Note: the PDK is modified. The flow below ran on ASAP7 with modified .lib files, in which the cells' delays, pin capacitances and power were randomly rescaled. The results are therefore not those of the original ASAP7. The other PDK files (.lef, .gds, wire RC) are unchanged.

$ cat config.mk
export PLATFORM = asap7
export DESIGN_NAME = xbar_ch_ord_ctrl
export DESIGN_NICKNAME = d
export VERILOG_FILES = /design/src/rtl/xbar_ch_ord_ctrl_pkg.sv /design/src/rtl/xbar_ch_ord_ctrl_rsp_buf.sv /design/src/rtl/xbar_ch_ord_ctrl.sv
export SDC_FILE = /design/constraint.sdc
export NUM_CORES = 1
export LEC_CHECK = 0
export ABC_AREA = 1
export BC_NLDM_LIB_FILES = /design/modified/asap7sc7p5t_AO_RVT_FF_nldm_211120.lib /design/modified/asap7sc7p5t_INVBUF_RVT_FF_nldm_220122.lib /design/modified/asap7sc7p5t_OA_RVT_FF_nldm_211120.lib /design/modified/asap7sc7p5t_SIMPLE_RVT_FF_nldm_211120.lib /design/modified/asap7sc7p5t_SEQ_RVT_FF_nldm_220123.lib
export BUFFER_PORTS_ARGS = -buffer_cell BUFx2_ASAP7_75t_R
export CAP_MARGIN = 20
export CORE_MARGIN = 1
export CORE_UTILIZATION = 45
export CORNER = BC
export DETAILED_ROUTE_END_ITERATION = 10
export SLEW_MARGIN = 20
export SYNTH_ARGS = -nofsm -noshare
export SYNTH_HDL_FRONTEND = slang
export SYNTH_SLANG_ARGS = --single-unit
$ cat constraint.sdc
# times in ps, capacitances in fF
create_clock -name clk -period 222 [get_ports clk]
set_input_delay 44.4 -clock clk [delete_from_list [all_inputs] [get_ports clk]]
set_output_delay 44.4 -clock clk [all_outputs]
set_load 5 [all_outputs]
$ cat src/rtl/xbar_ch_ord_ctrl_pkg.sv
// Shared types and constants for the crossbar per-channel ordering controller.
package mpc_types;

  localparam int XBAR_ENTRY_NUM = 8;
  localparam int XBAR_BANK_NUM  = 4;
  localparam int XBAR_PTR_W     = 3;
  localparam int XBAR_DATA_W    = 32;

  typedef logic [XBAR_PTR_W-1:0] xbar_ptr_t;

  typedef struct packed {
    logic [XBAR_DATA_W-1:0] data;
  } xbar_rsp_t;

  // Window pointers wrap naturally at 8 because they are exactly 3 bits wide.
  function automatic xbar_ptr_t xbar_ptr_inc(input xbar_ptr_t p);
    return p + xbar_ptr_t'(1);
  endfunction

endpackage

$ cat src/rtl/xbar_ch_ord_ctrl_rsp_buf.sv
// xbar_ch_rsp_buf: 8-entry response store with four write ports and one read
// port. Holds the per-entry done bits and response data. The caller guarantees
// that enabled write ports target distinct entries and never the entry being
// cleared in the same cycle.
module xbar_ch_rsp_buf
  import mpc_types::*;
#(
  parameter int DATA_W = 32
) (
  input  logic                              clk,
  input  logic                              rst_n,
  input  logic [XBAR_BANK_NUM-1:0]          wr_en,
  input  logic [XBAR_BANK_NUM*3-1:0]        wr_entry,
  input  logic [XBAR_BANK_NUM*DATA_W-1:0]   wr_data,
  input  logic                              clr_en,
  input  logic [2:0]                        clr_entry,
  input  logic [2:0]                        rd_entry,
  output logic [XBAR_ENTRY_NUM-1:0]         done,
  output logic [DATA_W-1:0]                 rd_data
);

  logic [DATA_W-1:0] mem [XBAR_ENTRY_NUM];

  // Done bits and data: bank writes set done and capture data, a retire clears done.
  always_ff @(posedge clk or negedge rst_n) begin
    if (!rst_n) begin
      done <= '0;
      for (int i = 0; i < XBAR_ENTRY_NUM; i++) begin
        mem[i] <= '0;
      end
    end else begin
      for (int i = 0; i < XBAR_ENTRY_NUM; i++) begin
        for (int k = 0; k < XBAR_BANK_NUM; k++) begin
          if (wr_en[k] && (wr_entry[k*3 +: 3] == xbar_ptr_t'(i))) begin
            done[i] <= 1'b1;
            mem[i]  <= wr_data[k*DATA_W +: DATA_W];
          end
        end
        if (clr_en && (clr_entry == xbar_ptr_t'(i))) begin
          done[i] <= 1'b0;
        end
      end
    end
  end

  // Single read port follows the caller's read pointer.
  always_comb begin
    rd_data = mem[rd_entry];
  end

endmodule

$ cat src/rtl/xbar_ch_ord_ctrl.sv
// xbar_ch_ord_ctrl: per-channel ordering controller. Allocates window entries
// on upstream request accept, collects out-of-order bank responses and returns
// them upstream strictly in allocation order.
// Optional feature: define XBAR_CH_ORD_BYPASS_EN to let a bank response that
// targets the oldest entry reach upstream combinationally in the same cycle.
module xbar_ch_ord_ctrl
  import mpc_types::*;
#(
  parameter int DATA_W = 32,
  parameter int DEPTH  = 8
) (
  input  logic                              clk,
  input  logic                              rst_n,
  input  logic                              u_req_valid,
  output logic                              u_req_ready,
  output logic [2:0]                        w_ptr,
  output logic [2:0]                        r_ptr,
  input  logic [XBAR_BANK_NUM-1:0]          b_rsp_valid,
  input  logic [XBAR_BANK_NUM*3-1:0]        b_rsp_entry,
  input  logic [XBAR_BANK_NUM*DATA_W-1:0]   b_rsp_data,
  output logic                              u_rsp_valid,
  input  logic                              u_rsp_ready,
  output logic [DATA_W-1:0]                 u_rsp_data,
  output logic [3:0]                        occupancy,
  output logic                              err_sticky
);

  logic [XBAR_ENTRY_NUM-1:0] alloc_q;
  logic [XBAR_ENTRY_NUM-1:0] alloc_nxt;
  logic [XBAR_ENTRY_NUM-1:0] done;
  logic [DATA_W-1:0]         buf_rd_data;
  logic [XBAR_BANK_NUM-1:0]  bank_dup;
  logic [XBAR_BANK_NUM-1:0]  bank_ok;
  logic [XBAR_BANK_NUM-1:0]  wr_en;
  logic                      bank_err;
  logic                      req_fire;
  logic                      rsp_fire;
  logic                      head_ready;
  logic [3:0]                occ_nxt;

  // Flag banks that name the same entry as another bank in this cycle.
  always_comb begin
    bank_dup = '0;
    for (int k = 0; k < XBAR_BANK_NUM; k++) begin
      for (int j = 0; j < XBAR_BANK_NUM; j++) begin
        if ((j != k) && b_rsp_valid[k] && b_rsp_valid[j] &&
            (b_rsp_entry[k*3 +: 3] == b_rsp_entry[j*3 +: 3])) begin
          bank_dup[k] = 1'b1;
        end
      end
    end
  end

  // A response is legal only for an allocated, not-yet-done entry named once.
  always_comb begin
    bank_ok = '0;
    for (int k = 0; k < XBAR_BANK_NUM; k++) begin
      bank_ok[k] = b_rsp_valid[k] & alloc_q[b_rsp_entry[k*3 +: 3]] &
                   ~done[b_rsp_entry[k*3 +: 3]] & ~bank_dup[k];
    end
    bank_err = |(b_rsp_valid & ~bank_ok);
  end

  assign head_ready = alloc_q[r_ptr] & done[r_ptr];

`ifdef XBAR_CH_ORD_BYPASS_EN
  logic              byp_hit;
  logic [DATA_W-1:0] byp_data;
  logic              byp_retire;

  // A legal response to the still-pending oldest entry can be forwarded directly.
  always_comb begin
    byp_hit  = 1'b0;
    byp_data = '0;
    for (int k = 0; k < XBAR_BANK_NUM; k++) begin
      if (bank_ok[k] && (b_rsp_entry[k*3 +: 3] == r_ptr)) begin
        byp_hit  = 1'b1;
        byp_data = b_rsp_data[k*DATA_W +: DATA_W];
      end
    end
  end

  // Upstream sees the stored head first; the bypass only applies while it is pending.
  always_comb begin
    u_rsp_valid = head_ready | byp_hit;
    u_rsp_data  = head_ready ? buf_rd_data : (byp_hit ? byp_data : buf_rd_data);
    byp_retire  = byp_hit & ~head_ready & u_rsp_ready;
    wr_en       = bank_ok;
    for (int k = 0; k < XBAR_BANK_NUM; k++) begin
      if (byp_retire && (b_rsp_entry[k*3 +: 3] == r_ptr)) begin
        wr_en[k] = 1'b0;
      end
    end
  end
`else
  // Upstream only ever sees stored data, giving at least one cycle of latency.
  always_comb begin
    u_rsp_valid = head_ready;
    u_rsp_data  = buf_rd_data;
    wr_en       = bank_ok;
  end
`endif

  assign req_fire = u_req_valid & u_req_ready;
  assign rsp_fire = u_rsp_valid & u_rsp_ready;
  assign occ_nxt  = occupancy + {3'b000, req_fire} - {3'b000, rsp_fire};

  // Next alloc vector: retire clears the head, accept sets the tail.
  always_comb begin
    alloc_nxt = alloc_q;
    if (rsp_fire) begin
      alloc_nxt[r_ptr] = 1'b0;
    end
    if (req_fire) begin
      alloc_nxt[w_ptr] = 1'b1;
    end
  end

  // Allocation bits per entry.
  always_ff @(posedge clk or negedge rst_n) begin
    if (!rst_n) begin
      alloc_q <= '0;
    end else begin
      alloc_q <= alloc_nxt;
    end
  end

  // Pointers, occupancy, registered ready (from next occupancy) and sticky error.
  always_ff @(posedge clk or negedge rst_n) begin
    if (!rst_n) begin
      w_ptr       <= '0;
      r_ptr       <= '0;
      occupancy   <= '0;
      u_req_ready <= 1'b1;
      err_sticky  <= 1'b0;
    end else begin
      if (req_fire) begin
        w_ptr <= xbar_ptr_inc(w_ptr);
      end
      if (rsp_fire) begin
        r_ptr <= xbar_ptr_inc(r_ptr);
      end
      occupancy   <= occ_nxt;
      u_req_ready <= (occ_nxt < 4'(DEPTH));
      if (bank_err) begin
        err_sticky <= 1'b1;
      end
    end
  end

  xbar_ch_rsp_buf #(
    .DATA_W (DATA_W)
  ) u_rsp_buf (
    .clk       (clk),
    .rst_n     (rst_n),
    .wr_en     (wr_en),
    .wr_entry  (b_rsp_entry),
    .wr_data   (b_rsp_data),
    .clr_en    (rsp_fire),
    .clr_entry (r_ptr),
    .rd_entry  (r_ptr),
    .done      (done),
    .rd_data   (buf_rd_data)
  );

endmodule

$ cat asap7_excerpts/config.mk
# Some lines of asap7/config.mk
# The design's config.mk overrides what is set with ?=.
export DONT_USE_CELLS          = *x1p*_ASAP7* *xp*_ASAP7*
export DONT_USE_CELLS          += SDF* ICG*
export MIN_ROUTING_LAYER       ?= M2
export MIN_CLK_ROUTING_LAYER   ?= M4
export MAX_ROUTING_LAYER       ?= M7
$ cat asap7_excerpts/tech.lef
# Some lines of asap7/lef/asap7_tech_1x_201209.lef
LAYER M1
  TYPE ROUTING ;
  DIRECTION VERTICAL ;
  PITCH 0.036 ;
  WIDTH 0.018 ;
END M1
LAYER M2
  TYPE ROUTING ;
  DIRECTION HORIZONTAL ;
  WIDTH 0.018 ;
  PITCH 0.045 0.036 ;
END M2
LAYER M3
  TYPE ROUTING ;
  DIRECTION VERTICAL ;
  PITCH 0.036 ;
  WIDTH 0.018 ;
END M3
LAYER M4
  TYPE ROUTING ;
  DIRECTION HORIZONTAL ;
  PITCH 0.048 ;
  WIDTH 0.024 ;
END M4
LAYER M5
  TYPE ROUTING ;
  DIRECTION VERTICAL ;
  PITCH 0.048 ;
  WIDTH 0.024 ;
END M5
LAYER M6
  TYPE ROUTING ;
  DIRECTION HORIZONTAL ;
  PITCH 0.064 ;
  WIDTH 0.032 ;
END M6
LAYER M7
  TYPE ROUTING ;
  DIRECTION VERTICAL ;
  PITCH 0.064 ;
  WIDTH 0.032 ;
  TYPE ROUTING ;
  DIRECTION VERTICAL ;
END M7
# Some lines of asap7/lef/asap7sc7p5t_28_R_1x_220121a.lef
SITE asap7sc7p5t
  CLASS CORE ;
  SIZE 0.054 BY 0.270 ;
END asap7sc7p5t
$ cat asap7_excerpts/setRC.tcl
# Some lines of asap7/setRC.tcl
# kohm/um and fF/um, for estimates until the routed wires are extracted.
set_layer_rc -layer M2 -resistance 4.62311E-02 -capacitance 1.84542E-01
set_layer_rc -layer M3 -resistance 3.63251E-02 -capacitance 1.53955E-01
set_layer_rc -layer M4 -resistance 2.03083E-02 -capacitance 1.89434E-01
set_layer_rc -layer M5 -resistance 1.93005E-02 -capacitance 1.71593E-01
set_layer_rc -layer M6 -resistance 1.18619E-02 -capacitance 1.76146E-01
set_layer_rc -layer M7 -resistance 1.25311E-02 -capacitance 1.47030E-01
set_wire_rc -signal -resistance 3.23151E-02 -capacitance 1.73323E-01
set_wire_rc -clock -resistance 5.13971E-02 -capacitance 1.44549E-01
$ cat asap7_excerpts/modified/cells.lib
/* Modified .lib (not the original ASAP7 values) */
/* An excerpt, not the whole library; the values are the modified ones that the flow read. It holds,
   for a selection of cell families, the type with the most total area after synthesis (run 1). It
   also covers part of the worst setup path after layout (run 1). Delay tables are given for some
   arcs of that path, cut to the rows and columns near its slews and loads. Where several tables fit
   an arc's edges, the slowest sets its delay; tables that set no delay on this path are left out.
   The other tables are samples, cut to their first index points. Units and nominal conditions, the
   same in each file, are given once. Other cells, attributes and tables are omitted. */
/* /design/modified/asap7sc7p5t_AO_RVT_FF_nldm_211120.lib (modified) */
library (asap7sc7p5t_AO_RVT_FF_nldm_211120) {
  delay_model : table_lookup;
  capacitive_load_unit (1,ff);
  leakage_power_unit : "1pW";
  time_unit : "1ps";
  voltage_unit : "1V";
  nom_voltage : 0.77;
  lu_table_template (delay_template_7x7_x1) {
    variable_1 : input_net_transition;
    variable_2 : total_output_net_capacitance;
  }
  power_lut_template (power_template_7x7_x1) {
    variable_1 : input_transition_time;
    variable_2 : total_output_net_capacitance;
  }
  cell (AO22x1_ASAP7_75t_R) {
    area : 0.13122;
    pin (Y) {
      direction : output;
      function : "(A1 * A2) + (B1 * B2)";
      timing () {
        related_pin : "A1";
        timing_sense : positive_unate;
        timing_type : combinational;
        when : "(A2 * !B1 * B2)";
        cell_fall (delay_template_7x7_x1) {
          index_1 ("40, 80");
          index_2 ("0.72, 1.44");
          values ( \
            "20.0043, 21.9001", \
            "24.4189, 26.4427" \
          );
        }
      }
    }
    pin (A1) {
      direction : input;
      capacitance : 0.373609;
      rise_capacitance : 0.373609;
      fall_capacitance : 0.373398;
    }
    pin (A2) {
      direction : input;
      capacitance : 0.405984;
      rise_capacitance : 0.401;
      fall_capacitance : 0.405984;
    }
    pin (B1) {
      direction : input;
      capacitance : 0.395537;
      rise_capacitance : 0.395537;
      fall_capacitance : 0.390865;
    }
    pin (B2) {
      direction : input;
      capacitance : 0.419516;
      rise_capacitance : 0.419516;
      fall_capacitance : 0.418997;
    }
  }
  cell (AOI21x1_ASAP7_75t_R) {
    area : 0.11664;
    leakage_power () {
      value : 54.939;
    }
    pin (Y) {
      direction : output;
      function : "(!A1 * !B) + (!A2 * !B)";
      internal_power () {
        related_pin : "B";
        when : "(!A1 * !A2)";
        rise_power (power_template_7x7_x1) {
          index_1 ("5, 10");
          index_2 ("0.36, 0.72, 1.44");
          values ( \
            "0.217616, 0.22082, 0.22415", \
            "0.213954, 0.215731, 0.218867" \
          );
        }
      }
    }
    pin (A1) {
      direction : input;
      capacitance : 1.11581;
      rise_capacitance : 1.10095;
      fall_capacitance : 1.11581;
    }
    pin (A2) {
      direction : input;
      capacitance : 0.980793;
      rise_capacitance : 0.979956;
      fall_capacitance : 0.980793;
    }
    pin (B) {
      direction : input;
      capacitance : 1.11746;
      rise_capacitance : 1.11746;
      fall_capacitance : 1.11522;
    }
  }
}
/* /design/modified/asap7sc7p5t_INVBUF_RVT_FF_nldm_220122.lib (modified) */
library (asap7sc7p5t_INVBUF_RVT_FF_nldm_211120) {
  lu_table_template (delay_template_7x7_x1) {
    variable_1 : input_net_transition;
    variable_2 : total_output_net_capacitance;
  }
  cell (BUFx2_ASAP7_75t_R) {
    area : 0.0729;
    leakage_power () {
      value : 52.1872;
    }
    pin (Y) {
      direction : output;
      function : "A";
    }
    pin (A) {
      direction : input;
      capacitance : 0.461634;
      rise_capacitance : 0.461634;
      fall_capacitance : 0.461365;
    }
  }
  cell (BUFx3_ASAP7_75t_R) {
    area : 0.08748;
    pin (Y) {
      direction : output;
      function : "A";
      timing () {
        related_pin : "A";
        timing_sense : positive_unate;
        timing_type : combinational;
        cell_rise (delay_template_7x7_x1) {
          index_1 ("20, 40");
          index_2 ("1.44, 2.88");
          values ( \
            "12.3439, 13.6461", \
            "15.1297, 16.4802" \
          );
        }
        cell_fall (delay_template_7x7_x1) {
          index_1 ("5, 10");
          index_2 ("2.88, 5.76, 11.52");
          values ( \
            "10.7528, 12.8716, 16.6138", \
            "12.0126, 14.1261, 17.8698" \
          );
        }
      }
    }
    pin (A) {
      direction : input;
      capacitance : 0.55481;
      rise_capacitance : 0.554693;
      fall_capacitance : 0.55481;
    }
  }
  cell (BUFx6f_ASAP7_75t_R) {
    area : 0.1458;
    pin (Y) {
      direction : output;
      function : "A";
      timing () {
        related_pin : "A";
        timing_sense : positive_unate;
        timing_type : combinational;
        cell_fall (delay_template_7x7_x1) {
          index_1 ("5, 10, 20");
          index_2 ("2.88, 5.76, 11.52, 23.04, 46.08");
          values ( \
            "9.09644, 10.3685, 12.5063, 16.2986, 23.5096", \
            "10.4248, 11.6876, 13.8411, 17.6257, 24.836", \
            "12.8237, 14.1061, 16.2201, 20.0026, 27.232" \
          );
        }
      }
    }
    pin (A) {
      direction : input;
      capacitance : 1.06653;
      rise_capacitance : 1.06653;
      fall_capacitance : 1.0637;
    }
  }
  cell (INVx1_ASAP7_75t_R) {
    area : 0.04374;
    leakage_power () {
      value : 13.3726;
    }
    pin (Y) {
      direction : output;
      function : "!A";
      timing () {
        related_pin : "A";
        timing_sense : negative_unate;
        timing_type : combinational;
        cell_rise (delay_template_7x7_x1) {
          index_1 ("5, 10");
          index_2 ("0.72, 1.44");
          values ( \
            "5.0451, 6.96343", \
            "6.48081, 8.59696" \
          );
        }
      }
    }
    pin (A) {
      direction : input;
      capacitance : 0.635856;
      rise_capacitance : 0.635821;
      fall_capacitance : 0.635856;
    }
  }
}
/* /design/modified/asap7sc7p5t_OA_RVT_FF_nldm_211120.lib (modified) */
library (asap7sc7p5t_OA_RVT_FF_nldm_211120) {
  lu_table_template (delay_template_7x7_x1) {
    variable_1 : input_net_transition;
    variable_2 : total_output_net_capacitance;
  }
  cell (OA21x2_ASAP7_75t_R) {
    area : 0.10206;
    pin (Y) {
      direction : output;
      function : "(A1 * B) + (A2 * B)";
      timing () {
        related_pin : "A1";
        timing_sense : positive_unate;
        timing_type : combinational;
        cell_fall (delay_template_7x7_x1) {
          index_1 ("5, 10, 20");
          index_2 ("1.44, 2.88, 5.76");
          values ( \
            "13.7609, 15.7743, 19.1099", \
            "14.625, 16.6342, 19.9718", \
            "16.4063, 18.4093, 21.7225" \
          );
        }
      }
    }
    pin (A1) {
      direction : input;
      capacitance : 0.593623;
      rise_capacitance : 0.585715;
      fall_capacitance : 0.593623;
    }
    pin (A2) {
      direction : input;
      capacitance : 0.62255;
      rise_capacitance : 0.62255;
      fall_capacitance : 0.622484;
    }
    pin (B) {
      direction : input;
      capacitance : 0.610868;
      rise_capacitance : 0.610868;
      fall_capacitance : 0.604082;
    }
  }
  cell (OAI21x1_ASAP7_75t_R) {
    area : 0.11664;
    leakage_power () {
      value : 36.6298;
    }
    pin (Y) {
      direction : output;
      function : "(!A1 * !A2) + (!B)";
    }
    pin (A1) {
      direction : input;
      capacitance : 1.18964;
      rise_capacitance : 1.18964;
      fall_capacitance : 1.17592;
    }
    pin (A2) {
      direction : input;
      capacitance : 1.03576;
      rise_capacitance : 1.03451;
      fall_capacitance : 1.03576;
    }
    pin (B) {
      direction : input;
      capacitance : 1.32373;
      rise_capacitance : 1.32314;
      fall_capacitance : 1.32373;
    }
  }
}
/* /design/modified/asap7sc7p5t_SIMPLE_RVT_FF_nldm_211120.lib (modified) */
library (asap7sc7p5t_SIMPLE_RVT_FF_nldm_250407) {
  lu_table_template (delay_template_7x7) {
    variable_1 : input_net_transition;
    variable_2 : total_output_net_capacitance;
  }
  power_lut_template (power_template_7x7) {
    variable_1 : input_transition_time;
    variable_2 : total_output_net_capacitance;
  }
  cell (AND2x2_ASAP7_75t_R) {
    area : 0.08748;
    cell_leakage_power : 63.9726;
    leakage_power () {
      value : 63.9726;
    }
    pin (Y) {
      direction : output;
      function : "(A * B)";
      timing () {
        related_pin : "A";
        timing_sense : positive_unate;
        timing_type : combinational;
        cell_rise (delay_template_7x7) {
          index_1 ("5, 10");
          index_2 ("1.44, 2.88");
          values ( \
            "9.67547, 11.3322", \
            "10.3213, 11.9764" \
          );
        }
      }
    }
    pin (A) {
      direction : input;
      capacitance : 0.486353;
      rise_capacitance : 0.486353;
      fall_capacitance : 0.476643;
    }
    pin (B) {
      direction : input;
      capacitance : 0.496229;
      rise_capacitance : 0.49548;
      fall_capacitance : 0.496229;
    }
  }
  cell (FAx1_ASAP7_75t_R) {
    area : 0.20412;
    cell_leakage_power : 71.2607;
    leakage_power () {
      value : 71.2607;
    }
    pin (CON) {
      direction : output;
      function : "(!A * !B) + (!A * !CI) + (!B * !CI)";
      timing () {
        related_pin : "A";
        timing_sense : negative_unate;
        timing_type : combinational;
        cell_rise (delay_template_7x7) {
          index_1 ("5, 10");
          index_2 ("0.72, 1.44");
          values ( \
            "13.0629, 16.5782", \
            "14.3224, 17.8495" \
          );
        }
      }
    }
    pin (SN) {
      direction : output;
      function : "(A * B * !CI) + (A * !B * CI) + (!A * B * CI) + (!A * !B * !CI)";
    }
    pin (A) {
      direction : input;
      capacitance : 1.4303;
      rise_capacitance : 1.4303;
      fall_capacitance : 1.42898;
    }
    pin (B) {
      direction : input;
      capacitance : 1.56939;
      rise_capacitance : 1.5671;
      fall_capacitance : 1.56939;
    }
    pin (CI) {
      direction : input;
      capacitance : 1.1559;
      rise_capacitance : 1.15433;
      fall_capacitance : 1.1559;
    }
  }
  cell (NAND2x1_ASAP7_75t_R) {
    area : 0.08748;
    cell_leakage_power : 43.0835;
    leakage_power () {
      value : 43.0835;
    }
    pin (Y) {
      direction : output;
      function : "(!A) + (!B)";
      timing () {
        related_pin : "A";
        timing_sense : negative_unate;
        timing_type : combinational;
        cell_rise (delay_template_7x7) {
          index_1 ("5, 10");
          index_2 ("0.72, 1.44, 2.88");
          values ( \
            "5.50601, 6.92761, 9.691", \
            "6.66973, 8.09982, 10.882" \
          );
        }
      }
      internal_power () {
        related_pin : "B";
        rise_power (power_template_7x7) {
          index_1 ("5, 10");
          index_2 ("0.72, 1.44, 2.88");
          values ( \
            "0.194244, 0.212372, 0.228958", \
            "0.177162, 0.19289, 0.211183" \
          );
        }
      }
    }
    pin (A) {
      direction : input;
      capacitance : 0.863184;
      rise_capacitance : 0.863184;
      fall_capacitance : 0.836248;
    }
    pin (B) {
      direction : input;
      capacitance : 0.86444;
      rise_capacitance : 0.863152;
      fall_capacitance : 0.86444;
    }
  }
  cell (NOR2x1_ASAP7_75t_R) {
    area : 0.08748;
    cell_leakage_power : 29.8174;
    leakage_power () {
      value : 29.8174;
    }
    pin (Y) {
      direction : output;
      function : "(!A * !B)";
    }
    pin (A) {
      direction : input;
      capacitance : 0.740819;
      rise_capacitance : 0.71587;
      fall_capacitance : 0.740819;
    }
    pin (B) {
      direction : input;
      capacitance : 0.750849;
      rise_capacitance : 0.750849;
      fall_capacitance : 0.749516;
    }
  }
  cell (NOR2x2_ASAP7_75t_R) {
    area : 0.1458;
    pin (Y) {
      direction : output;
      function : "(!A * !B)";
      timing () {
        related_pin : "B";
        timing_sense : negative_unate;
        timing_type : combinational;
        cell_fall (delay_template_7x7) {
          index_1 ("5, 10");
          index_2 ("2.88, 5.76, 11.52");
          values ( \
            "5.78101, 8.39445, 13.4837", \
            "6.89005, 9.53385, 14.6588" \
          );
        }
      }
    }
    pin (A) {
      direction : input;
      capacitance : 1.43365;
      rise_capacitance : 1.38637;
      fall_capacitance : 1.43365;
    }
    pin (B) {
      direction : input;
      capacitance : 1.51407;
      rise_capacitance : 1.51407;
      fall_capacitance : 1.5112;
    }
  }
  cell (OR2x2_ASAP7_75t_R) {
    area : 0.08748;
    cell_leakage_power : 90.7792;
    leakage_power () {
      value : 90.7792;
    }
    pin (Y) {
      direction : output;
      function : "(A) + (B)";
      timing () {
        related_pin : "A";
        timing_sense : positive_unate;
        timing_type : combinational;
        cell_rise (delay_template_7x7) {
          index_1 ("5, 10, 20");
          index_2 ("1.44, 2.88, 5.76");
          values ( \
            "9.85575, 11.4809, 14.3459", \
            "10.9326, 12.5536, 15.4238", \
            "12.9623, 14.5831, 17.4458" \
          );
        }
      }
    }
    pin (A) {
      direction : input;
      capacitance : 0.419107;
      rise_capacitance : 0.409903;
      fall_capacitance : 0.419107;
    }
    pin (B) {
      direction : input;
      capacitance : 0.417591;
      rise_capacitance : 0.417591;
      fall_capacitance : 0.417174;
    }
  }
  cell (TIEHIx1_ASAP7_75t_R) {
    area : 0.04374;
    cell_leakage_power : 0.691877;
    leakage_power () {
      value : 0.691877;
    }
    pin (H) {
      direction : output;
      function : "1";
    }
  }
  cell (XOR2x2_ASAP7_75t_R) {
    area : 0.16038;
    cell_leakage_power : 127.753;
    leakage_power () {
      value : 127.753;
    }
    pin (Y) {
      direction : output;
      function : "(A * !B) + (!A * B)";
      timing () {
        related_pin : "A";
        timing_sense : non_unate;
        timing_type : combinational;
        cell_rise (delay_template_7x7) {
          index_1 ("5, 10");
          index_2 ("1.44, 2.88, 5.76");
          values ( \
            "26.5221, 29.4904, 34.5433", \
            "28.2068, 31.1799, 36.2318" \
          );
        }
      }
    }
    pin (A) {
      direction : input;
      capacitance : 0.955993;
      rise_capacitance : 0.88197;
      fall_capacitance : 0.955993;
    }
    pin (B) {
      direction : input;
      capacitance : 1.03847;
      rise_capacitance : 1.03847;
      fall_capacitance : 1.03219;
    }
  }
}
/* /design/modified/asap7sc7p5t_SEQ_RVT_FF_nldm_220123.lib (modified) */
library (asap7sc7p5t_SEQ_RVT_FF_nldm_220123) {
  lu_table_template (delay_template_7x7) {
    variable_1 : input_net_transition;
    variable_2 : total_output_net_capacitance;
  }
  power_lut_template (passive_power_template_7x1) {
    variable_1 : input_transition_time;
  }
  cell (DFFASRHQNx1_ASAP7_75t_R) {
    area : 0.37908;
    leakage_power () {
      value : 135.376;
    }
    pin (QN) {
      direction : output;
      function : "IQN";
      timing () {
        related_pin : "CLK";
        timing_sense : non_unate;
        timing_type : rising_edge;
        cell_rise (delay_template_7x7) {
          index_1 ("5, 10");
          index_2 ("2.88, 5.76");
          values ( \
            "28.2463, 34.1499", \
            "29.1784, 35.0807" \
          );
        }
      }
    }
    pin (CLK) {
      direction : input;
      capacitance : 0.392459;
      rise_capacitance : 0.392459;
      fall_capacitance : 0.392307;
      internal_power () {
        when : "(!D * !RESETN * !SETN * !QN)";
        rise_power (passive_power_template_7x1) {
          index_1 ("5, 10, 20");
          values ( \
            "0.257565, 0.253838, 0.250228" \
          );
        }
      }
    }
    pin (D) {
      direction : input;
      capacitance : 0.486275;
      rise_capacitance : 0.486275;
      fall_capacitance : 0.483999;
    }
    pin (RESETN) {
      direction : input;
      capacitance : 0.626269;
      rise_capacitance : 0.626269;
      fall_capacitance : 0.624236;
    }
    pin (SETN) {
      direction : input;
      capacitance : 0.908279;
      rise_capacitance : 0.906446;
      fall_capacitance : 0.908279;
    }
    ff (IQN,IQNN) {
      clear : "!SETN";
      clocked_on : "CLK";
      next_state : "!D";
      preset : "!RESETN";
    }
  }
}
(results with the modified .lib)
=== The excerpt's cells in the synthesized netlist (run 1) ===
{| class="wikitable"
|+ Instances and area
! cell type !! count !! total area (um^2)
|-
| DFFASRHQNx1 || 284 || 107.659
|-
| AOI21x1 || 678 || 79.082
|-
| NAND2x1 || 867 || 75.845
|-
| NOR2x1 || 634 || 55.462
|-
| OAI21x1 || 217 || 25.311
|-
| BUFx2 || 320 || 23.328
|-
| INVx1 || 376 || 16.446
|-
| AO22x1 || 70 || 9.185
|-
| AND2x2 || 84 || 7.348
|-
| BUFx3 || 37 || 3.237
|-
| OA21x2 || 25 || 2.552
|-
| NOR2x2 || 11 || 1.604
|-
| XOR2x2 || 7 || 1.123
|-
| FAx1 || 1 || 0.204
|-
| OR2x2 || 2 || 0.175
|-
| TIEHIx1 || 1 || 0.044
|-
| types not in the excerpt (15) || 415 || 61.265
|-
| total || 4029 || 469.870
|}

=== Cell delays on the worst setup path of the routed design (run 1) ===
Loads are pin plus wire capacitance. Wire resistance can move a delay away from a plain table lookup.

* Kind: reg2out
* Clock arrival at the launching flip-flop: 51.7 ps

{| class="wikitable"
|+ Arc by arc
! cell type !! arc !! transitions !! wire delay to the input (ps) !! input slew (ps) !! load capacitance (fF) !! cell delay (ps) !! arrival at the output (ps)
|-
| DFFASRHQNx1 || CLK -> QN || rise -> rise || 0.0 || 8.5 || 3.77 || 30.5 || 82.1
|-
| BUFx3 || A -> Y || rise -> rise || 0.5 || 20.7 || 1.63 || 12.6 || 95.2
|-
| NOR2x2 || B -> Y || rise -> fall || 0.2 || 5.6 || 3.74 || 6.4 || 101.9
|-
| BUFx6f || A -> Y || fall -> fall || 0.4 || 10.5 || 1.89 || 10.1 || 112.3
|-
| BUFx6f || A -> Y || fall -> fall || 0.2 || 3.9 || 18.23 || 9.3 || 121.8
|-
| AO22x1 || A1 -> Y || fall -> fall || 20.6 || 65.1 || 0.65 || 22.6 || 165.0
|-
| OA21x2 || A1 -> Y || fall -> fall || 0.0 || 6.9 || 0.62 || 12.9 || 177.9
|-
| AO21x1 || B -> Y || fall -> fall || 0.0 || 5.9 || 1.20 || 12.9 || 190.9
|-
| BUFx3 || A -> Y || fall -> fall || 0.2 || 8.7 || 5.10 || 13.1 || 204.2
|}

* Arrival time: 204.6 ps
* Required time: 177.6 ps
* Setup slack: -27.0 ps

(results with the modified .lib)
==> results.sh, run 1 <==
export IMPL_async_flop_share_pct=100.0
export IMPL_tns_ps=-651.5
export IMPL_synth_avg_cell_area_um2=0.1166
export IMPL_cts_buffer_depth=3
export IMPL_ios=193
export IMPL_die_height_um=34.31
export IMPL_viasPerCell=8.139
export IMPL_cts_root_buffer="BUFx8"
export IMPL_min_period_over_period_pct=112.2
export IMPL_cp_max_fo=20
export IMPL_netlist_instances=4029
export IMPL_slowest_stage="DFFASRHQNx1"
export IMPL_overflow=0
export IMPL_wl_per_cell_um=3.281
export IMPL_synth_cell_types=31
export IMPL_leakage_nw=211.3
export IMPL_die_area_um2=1177
export IMPL_dpl_worst_slack_ps=-1.218
export IMPL_grt_pass1_wl_um=22710
export IMPL_max_stage_delay_ps=30
export IMPL_mostFrequentLayoutCells="NAND2x1, AOI21x1, NOR2x1, INVx1"
export IMPL_status="finished, violations left"
export IMPL_synth_cell_area_um2=469.9
export IMPL_synth_area_leader_cell="DFFASRHQNx1"
export IMPL_port_buffers=192
export IMPL_ir_worst_vdd_uv=11260
export IMPL_hold_viol_final=0
export IMPL_ys_seq_area_share_pct=22.91
export IMPL_cts_tree="built"
export IMPL_drc=0
export IMPL_worst_slew_pin_slew_ps=129.8
export IMPL_worst_ep_required_time_ps=178
export IMPL_layout_setup_ws_ps=-27.02
export IMPL_regArea_um2=107.7
export IMPL_max_slew_margin_pct=59.44
export IMPL_ys_warn_count=1
export IMPL_n_antenna_cell=0
export IMPL_maxSlewViolCount=0
export IMPL_drive_gt1_share_pct=18.65
export IMPL_startpoint="r_ptr[0]"
export IMPL_mostFrequentLayoutCell="NAND2x1"
export IMPL_grt_max_degree=64
export IMPL_gp_congestion=0.6388
export IMPL_maxCapViolCount=0
export IMPL_dp_hpwl_um=12060
export IMPL_clk_latency_ps=52
export IMPL_violations="negative setup slack"
export IMPL_clock_sinks=284
export IMPL_synth_top_area_share_pct=22.91
export IMPL_fp_dieW_um=34.31
export IMPL_path_cells="BUFx3, NOR2x2, BUFx6f, BUFx6f, AO22x1, OA21x2, AO21x1, BUFx3"
export IMPL_finalSetupViolCount=33
export IMPL_drt_iter0_drc=559
export IMPL_htree_levels=1
export IMPL_path_class="flop to primary output"
export IMPL_cts_made_buffers=21
export IMPL_critPathCaptureType="primary output"
export IMPL_power_density_nw_per_um2=22090
export IMPL_ys_ff_latch=284
export IMPL_core_area_um2=1036
export IMPL_holdCritPathClass="primary input to async pin"
export IMPL_grt_pass1_vias=34110
export IMPL_wirelength_um=16160
export IMPL_rsz0062_at_grt="true"
export IMPL_fmax_ghz=4.016
export IMPL_initial_core_util_pct=45.36
export IMPL_arrival_ps=205
export IMPL_final_core_util_pct=52.41
export IMPL_fin_nets=4764
export IMPL_crit_path_start_kind="flop"
export IMPL_path_clk_slew_ps=10
export IMPL_row_count=119
export IMPL_multi_input_comb_area_um2=321.0
export IMPL_synth_ff_type="DFFASRHQNx1"
export IMPL_period_needed_ps=249.0
export IMPL_skew_ps=4.476
export IMPL_grt_use_total_pct=16.01
export IMPL_vias=40090
export IMPL_synth_area_leaders="DFFASRHQNx1, AOI21x1, NAND2x1, NOR2x1, OAI21x1"
export IMPL_syn_to_final_growth_pct=15.53
export IMPL_dr_pass1_iters=4
export IMPL_detail_route_antenna_nets=0
export IMPL_r2r_start="r_ptr[0]"
export IMPL_fillers=5808
-- cells by family after synthesis --
group                    count (synthesis)  share of synthesized area [%]
flip-flops                             284                          22.91
XOR/XNOR                                 7                         0.2389
adder cells (fa/ha/maj)                  1                        0.04344
other                                    1                       0.009309
AND/OR/NAND/NOR                       1922                          40.45
AO/OA/AOI/OAI                         1068                          27.00
buffers and inverters                  746                          9.343
-- metal layers --
| metal | global-route usage (%) | share of wire, % | wire, µm | vias up |
|---|---|---|---|---|
| M7 | 0 | 0 | 0 | - |
| M6 | 0.1143 | 0.20 | 32 | 0 |
| M5 | 2.295 | 2.3 | 377 | 20 |
| M4 | 5.054 | 15 | 2493 | 354 |
| M3 | 31.47 | 47 | 7566 | 3353 |
| M2 | 39.36 | 35 | 5692 | 22550 |
| M1 | - | - | - | 13820 |
-- sequential cells by signal, summed over array words and instances, names as in the netlist --
name,flops
u_rsp_buf.mem,256
occupancy,4
w_ptr,3
err_sticky,1
u_rsp_buf.done,8
r_ptr,3
u_req_ready,1
alloc_q,8
-- through the flow --
stage	std cells	power [W]	hold slack [ps]	cell area (µm²)
finish	4926	0.01199	5.558	542.8
global route	4926	0.01240	3.421	542.8
CTS	4912	0.01173	0.2858	539.4
detailed placement	4836	0.009485	26.81	522.9
global placement	4836	0.009456	27.04	522.9
floorplan	4312	0.007928	24.04	482.3
-- Yosys cell counts, types with 10 or more instances --
cell and instances:
DFFASRHQNx1 284, AOI21x1 678, AO22x1 70, INVx1 376, AOI22x1 18, OAI21x1 217
BUFx2 320, AND3x1 21, NOR2x2 11, NOR3x1 133, OA21x2 25, INVx2 10
AO21x1 22, AOI221x1 14, AO221x1 18, NOR2x1 634, AND2x2 84, BUFx3 37
AND5x1 14, NAND3x1 151, NAND2x1 867
-- worst paths after layout --
path	to	slack (ps)	cells after the start
max in group asynchronous	u_rsp_buf.mem[37]	134	4
min in group clk	u_rsp_buf.mem[28]	14	5
worst min-delay path	u_rsp_buf.mem[252]	6	2
worst min register to register	u_rsp_buf.done[4]	28	1
worst max-delay path	u_rsp_data[14]	-27	8
worst max register to register	occupancy[2]	-0.02	14
-- critical path, delay by kind of cell, from the launching register on --
family,cells,cell delay (ps)
AO/OA/AOI/OAI,3,48
buffers and inverters,4,45
flip-flops,1,30
AND/OR/NAND/NOR,1,6
-- area by class of cell --
type	count	area share [%]
well taps	298	1.601
inverters	387	3.153
multi-input cells	2998	59.13
tie cells	284	2.288
clock inverters	10	0.1343
flip-flops and latches	284	19.83
repair buffers	639	12.61
clock buffers	26	1.246
-- repair_timing --
item,4_1_cts,5_1_grt
setup buffers,35,15
pin swaps,20,13
endpoints found under the setup margin,32,34
endpoints found under the hold margin,7,0
gates cloned,3,0
hold buffers,2,0
resized for setup,114,34
-- power by group --
| part | switching, W | internal [W] |
|---|---|---|
| Combinational | 0.00437 | 0.00312 |
| Sequential | 0.000321 | 0.00263 |
| Clock | 0.000700 | 0.000853 |
| Total | 0.00539 | 0.00660 |
No activity file was read; power rests on OpenSTA's default activity.
==> run 2: changes to the inputs <==
Settings changed: CTS_CLUSTER_SIZE set to 10, SYNTH_HIERARCHICAL set to 1, SYNTH_MINIMUM_KEEP_SIZE set to 0.
(results with the modified .lib)
==> run 2 against run 1 <==
  * The flow still finishes with violations (negative setup slack)
  * Sequential share of layout area decreased by 0.30 points
  * Power increased by 10%
  * Largest power group unchanged
  * Count of clock-buffer cells in the layout increased by 9
  * Routed wire length decreased by 0.30%
  * Sequential power increased by 3%
==> results.sh, run 2 <==
export IMPL_top_regs="u_rsp_buf/mem (256), alloc_q (8), u_rsp_buf/done (8)"
export IMPL_cts_root_buffer="BUFx8"
export IMPL_syn_to_final_growth_pct=15.71
export IMPL_fmax_ghz=4.299
export IMPL_port_buffers=192
export IMPL_path_clk_slew_ps=6
export IMPL_tns_ps=-230.7
export IMPL_async_flop_share_pct=100.0
export IMPL_leakage_nw=212.9
export IMPL_min_period_over_period_pct=104.8
export IMPL_power_density_nw_per_um2=24000
export IMPL_synth_avg_cell_area_um2=0.1160
export IMPL_netlist_instances=4108
export IMPL_worst_slew_pin_slew_ps=121.2
export IMPL_hold_viol_final=0
export IMPL_dpl_worst_slack_ps=-18.55
export IMPL_fp_dieW_um=34.54
export IMPL_maxSlewViolCount=0
export IMPL_critPathCaptureType="primary output"
export IMPL_ys_warn_count=33
export IMPL_core_area_um2=1053
export IMPL_grt_use_total_pct=15.82
export IMPL_synth_ff_type="DFFASRHQNx1"
export IMPL_overflow=0
export IMPL_fin_nets=4833
export IMPL_drive_gt1_share_pct=21.11
export IMPL_grt_max_degree=39
export IMPL_skew_ps=3.820
export IMPL_detail_route_antenna_nets=0
export IMPL_crit_path_start_kind="flop"
export IMPL_dr_pass1_iters=6
export IMPL_synth_area_leaders="DFFASRHQNx1, NAND2x1, OAI21x1, NOR2x1, AOI21x1"
export IMPL_clk_latency_ps=52
export IMPL_fin_cells=4986
export IMPL_whs_ps=2.873
export IMPL_ir_worst_vdd_uv=13410
export IMPL_top_register="u_rsp_buf/mem"
export IMPL_clock_sinks=284
export IMPL_multi_input_comb_area_um2=327.2
export IMPL_max_slew_margin_pct=62.12
export IMPL_stdcell_area_um2=551.3
export IMPL_arrival_ps=188
export IMPL_synth_top_area_share_pct=22.60
export IMPL_mostFrequentLayoutCell="NAND2x1"
export IMPL_vias=40080
export IMPL_ff2ff_path_depth=14
export IMPL_cts_made_buffers=34
export IMPL_wirelength_um=16110
export IMPL_synth_cell_area_um2=476.4
export IMPL_layout_setup_ws_ps=-10.59
export IMPL_r2r_start="u_rsp_buf/done[7]"
export IMPL_row_count=120
export IMPL_grt_pass1_vias=34430
export IMPL_gp_congestion=0.6281
export IMPL_ys_ff_latch=284
export IMPL_holdCritPathClass="primary input to async pin"
export IMPL_htree_levels=2
export IMPL_synth_most_common_cell="NAND2x1"
export IMPL_violations="negative setup slack"
export IMPL_die_height_um=34.54
export IMPL_dp_hpwl_um=12050
export IMPL_n_antenna_cell=0
export IMPL_drc=0
export IMPL_largest_reg_flops=256
export IMPL_r2r_end="u_rsp_buf/mem[81]"
export IMPL_period_needed_ps=232.6
export IMPL_synth_area_leader_cell="DFFASRHQNx1"
export IMPL_synth_cell_types=37
export IMPL_drt_iter0_drc=582
export IMPL_dp_cells=4898
export IMPL_status="finished, violations left"
export IMPL_worst_ep_required_time_ps=178
export IMPL_fillers=5981
export IMPL_grt_pass1_wl_um=22650
export IMPL_dpl_instance_area_um2=528.6
export IMPL_ios=193
export IMPL_die_area_um2=1193
export IMPL_synth_common_cells="NAND2x1, NOR2x1, OAI21x1"
export IMPL_regArea_um2=107.7
export IMPL_viasPerCell=8.038
export IMPL_initial_core_util_pct=45.24
export IMPL_cp_max_fo=7
export IMPL_cts_buffer_depth=3
export IMPL_r2r_slack_ps=4
export IMPL_wl_per_cell_um=3.232
export IMPL_mostFrequentLayoutCells="NAND2x1, NOR2x1, OAI21x1, AOI21x1, INVx1"
export IMPL_path_class="flop to primary output"
export IMPL_ys_seq_area_share_pct=22.60
export IMPL_finalSetupViolCount=32
export IMPL_cts_tree="built"
export IMPL_maxCapViolCount=0
export IMPL_rsz0062_at_grt="true"
run 2: changes by cell type in the layout (fill, tap and decap cells not counted), moves of 65 or more:
cell,change
AO21x1,+139
AOI21x1,-277
INVx1,-86
NAND2x1,-110
OA211x2,+65
OAI21x1,+279
OR2x2,+96
OR3x1,+159
run 2: cell families after synthesis:
| logic type | count (synthesis) | synth area share (%) |
|---|---|---|
| DFF | 284 | 22.60 |
| other | 2 | 0.01836 |
| AOI/OAI and AO/OA | 1134 | 26.77 |
| xor gates and xnor gates | 22 | 0.7436 |
| and+or+nand+nor | 1964 | 40.65 |
| adders and majority gates | 1 | 0.04284 |
| buffers and inverters | 701 | 9.177 |
run 2: what timing repair did:
| item | CTS | global route |
|---|---|---|
| setup buffers | 12 | 22 |
| hold endpoints to repair | 0 | 0 |
| resized for setup | 110 | 52 |
| endpoints found under the setup margin | 33 | 121 |
| pin swaps | 24 | 25 |
| cloned | 11 | 6 |
| hold buffers | 0 | 0 |
run 2: worst max path at each step:
stage                    endpoint      startpoint  slack (ps)  cells after the start
2_1_floorplan  u_rsp_buf/mem[224]  b_rsp_entry[6]        -0.2                     15
3_3_place_gp   u_rsp_buf/mem[223]  b_rsp_entry[3]         -21                     14
3_5_place_dp   u_rsp_buf/mem[217]  b_rsp_entry[9]         -19                     16
4_1_cts            u_rsp_data[10]        r_ptr[0]         -13                     10
5_1_grt            u_rsp_data[18]        r_ptr[0]         -19                     10
6_report           u_rsp_data[17]        r_ptr[0]         -11                     10
run 2: area by class of cell:
cell class              count  area share, %
clock buffers              35          1.904
clock inverters             2        0.07405
inverters                 309          2.552
multi-input cells        3121          59.36
flip-flops and latches    284          19.53
well taps                 301          1.592
tie cells                 284          2.253
repair buffers            649          12.72
repair inverters            1        0.01587
run 2: per-stage QoR:
step                      power (W)  util, %
after detailed placement    0.01022    50.18
after floorplan            0.008721        -
after global placement      0.01018    50.18
after CTS                   0.01297    51.89
after global routing        0.01369    52.34
final                       0.01323    52.34
run 2: report_power, final:
part	total [W]	internal (W)	switching, W
clock network	0.00207	0.00131	0.000758
registers	0.00305	0.00256	0.000496
logic	0.00811	0.00351	0.00460
run 2: routing by layer:
layer / vias to the layer above / wire, µm / global-route usage, %
M4: 316 / 2161 / 4.667
M5: 8 / 470 / 2.906
M3: 3090 / 7878 / 32.81
M7: - / 0 / 0
M2: 22510 / 5593 / 36.63
M1: 14150 / - / -
M6: 2 / 9 / 0
run 2: critical path: stages, from the launching register on:
cell,delay (ps)
DFFASRHQNx1,25
BUFx6f,13
INVx11,7
BUFx12f,12
BUFx12f,13
NOR2x1,5
AO21x1,13
AO21x1,12
NOR2x1,6
NOR2x1,6
BUFx6f,10
==> run 3: changes to the inputs <==
Settings changed: HOLD_SLACK_MARGIN set to 6.0.
(results with the modified .lib)
==> run 3 against run 2 <==
  * The flow still finishes with violations (negative setup slack)
  * Sequential share of layout area about the same
  * Global-route usage did not move
  * Die area is the same
  * Final area barely moved
  * Sequential power barely moved
  * Via count hardly changed
  * Combinational power about the same
  * Non-clock buffer count up 3
  * Routed wire length hardly changed
  * Sequential cell count stayed put
  * Clock skew grew 0.49 ps
  * Final cell count about the same
  * Critical path type unchanged
  * Critical endpoint is now u_rsp_data[10]
==> results.sh, run 3 (same netlist as run 2, synthesis figures left out) <==
export IMPL_status="finished, violations left"
export IMPL_violations="negative setup slack"
export IMPL_maxCapViolCount=0
export IMPL_overflow=0
export IMPL_fp_dieW_um=34.54
export IMPL_die_area_um2=1193
export IMPL_holdCritPathClass="primary input to async pin"
export IMPL_vias=40050
export IMPL_cts_made_buffers=34
export IMPL_mostFrequentLayoutCells="NAND2x1, NOR2x1, OAI21x1, AOI21x1, INVx1"
export IMPL_whs_ps=12.01
export IMPL_startpoint="r_ptr[0]"
export IMPL_top_regs="u_rsp_buf/mem (256), alloc_q (8), u_rsp_buf/done (8)"
export IMPL_crit_path_start_kind="flop"
export IMPL_die_height_um=34.54
export IMPL_drt_iter0_drc=593
export IMPL_leakage_nw=213.1
export IMPL_cp_endpoint="u_rsp_data[10]"
export IMPL_dp_hpwl_um=12050
export IMPL_dr_pass1_iters=6
export IMPL_wirelength_um=16130
export IMPL_detail_route_antenna_nets=0
export IMPL_ios=193
export IMPL_drive_gt1_share_pct=21.16
export IMPL_power_density_nw_per_um2=24000
export IMPL_path_clk_slew_ps=6
export IMPL_wl_m4_um=2124
export IMPL_worst_slew_pin_slew_ps=119.5
export IMPL_wl_per_cell_um=3.232
export IMPL_skew_ps=4.314
export IMPL_wl_m3_um=7895
export IMPL_cts_buffer_depth=3
export IMPL_viasPerCell=8.027
export IMPL_cts_tree="built"
export IMPL_layout_setup_ws_ps=-11.88
export IMPL_initial_core_util_pct=45.24
export IMPL_cts_root_buffer="BUFx8"
export IMPL_fillers=5983
export IMPL_clock_sinks=284
export IMPL_htree_levels=2
export IMPL_min_period_over_period_pct=105.3
export IMPL_r2r_end="u_rsp_buf/mem[81]"
export IMPL_drc=0
export IMPL_clk_latency_ps=52
export IMPL_core_area_um2=1053
export IMPL_arrival_ps=189
export IMPL_grt_use_total_pct=15.82
export IMPL_grt_max_degree=39
export IMPL_max_slew_margin_pct=62.65
export IMPL_n_antenna_cell=0
export IMPL_grt_pass1_wl_um=22650
export IMPL_period_needed_ps=233.9
export IMPL_fmax_ghz=4.276
export IMPL_fin_nets=4836
export IMPL_path_class="flop to primary output"
export IMPL_syn_to_final_growth_pct=15.75
export IMPL_cp_max_fo=8
export IMPL_largest_reg_flops=256
export IMPL_r2r_slack_ps=6
export IMPL_worst_ep_required_time_ps=178
export IMPL_port_buffers=192
export IMPL_rsz0062_at_grt="true"
export IMPL_gp_congestion=0.6281
export IMPL_final_core_util_pct=52.36
export IMPL_m2Wirelength_um=5631
export IMPL_mostFrequentLayoutCell="NAND2x1"
export IMPL_maxSlewViolCount=0
export IMPL_top_register="u_rsp_buf/mem"
export IMPL_row_count=120
export IMPL_ir_worst_vdd_uv=13410
export IMPL_critPathCaptureType="primary output"
export IMPL_finalSetupViolCount=32
export IMPL_hold_viol_final=0
export IMPL_grt_pass1_vias=34450
export IMPL_ff2ff_path_depth=14
export IMPL_r2r_start="u_rsp_buf/done[4]"
[run 3: layer usage]
metal / GRT usage, % / share of wire, % / vias to the layer above
M1: - / - / 14160
M2: 36.63 / 35 / 22510
M3: 32.82 / 49 / 3030
M4: 4.664 / 13 / 334
M5: 2.896 / 2.9 / 8
M6: 0 / 0.043 / 2
M7: 0 / 0 / -
[run 3: worst max-delay path: stages (launching register included)]
cell and delay, ps:
DFFASRHQNx1 25, BUFx6f 13, INVx11 7, BUFx12f 13, BUFx12f 13, NOR2x2 4
AO21x1 14, AO21x1 12, NOR2x1 5, NOR2x1 6, BUFx6f 11
[run 3: cell type report]
type	instances	area (µm²)	area share, %
clock buffer	35	10.50	1.903
timing repair inverter	1	0.08748	0.01586
tie	284	12.42	2.252
sequential	284	107.7	19.52
clock inverter	2	0.4082	0.07402
inverter	309	14.07	2.551
multi-input combinational	3121	327.2	59.34
tap	301	8.777	1.591
timing repair buffer	652	70.33	12.75
[run 3: how the worst min path moves through the flow]
| stage | start | endpoint | cells past startpoint | slack, ps |
|---|---|---|---|---|
| after global placement | u_rsp_buf/done[0] | u_rsp_buf/done[0] | 1 | 24 |
| final | rst_n | u_rsp_buf/mem[199] | 2 | 12 |
| after detailed placement | u_rsp_buf/done[0] | u_rsp_buf/done[0] | 1 | 24 |
| after CTS | rst_n | u_rsp_buf/mem[198] | 2 | 9 |
| after floorplan | u_rsp_buf/done[0] | u_rsp_buf/done[0] | 1 | 23 |
| after global routing | rst_n | u_rsp_buf/mem[199] | 2 | 10 |
[run 3: repair_timing]
action / 4_1_cts / 5_1_grt
hold endpoints to repair: 6 / 0
hold buffers: 3 / 0
gates resized for setup: 110 / 52
gates cloned: 11 / 6
pin swaps: 24 / 25
endpoints found under the setup margin: 33 / 121
setup buffers: 12 / 22
[run 3: power breakdown]
part | internal (W) | switching, W | total (W) | leakage [nW]
combinational | 0.00351 | 0.00461 | 0.00811 | 184
clock | 0.00131 | 0.000755 | 0.00207 | 6.39
sequential | 0.00256 | 0.000496 | 0.00305 | 23.1
[run 3: metrics by stage]
stage	cell area, µm²	setup WS (ps)	cells	total power (W)	setup TNS, ps
4_1_cts	546.8	-12.71	4961	0.01297	-337.0
2_1_floorplan	489.2	-0.2436	4390	0.008721	-9.509
3_5_place_dp	528.6	-18.55	4898	0.01022	-2420
3_3_place_gp	528.6	-21.47	4898	0.01018	-2174
5_1_grt	551.5	-19.21	4989	0.01369	-501.9
6_report	551.5	-11.88	4989	0.01323	-251.4
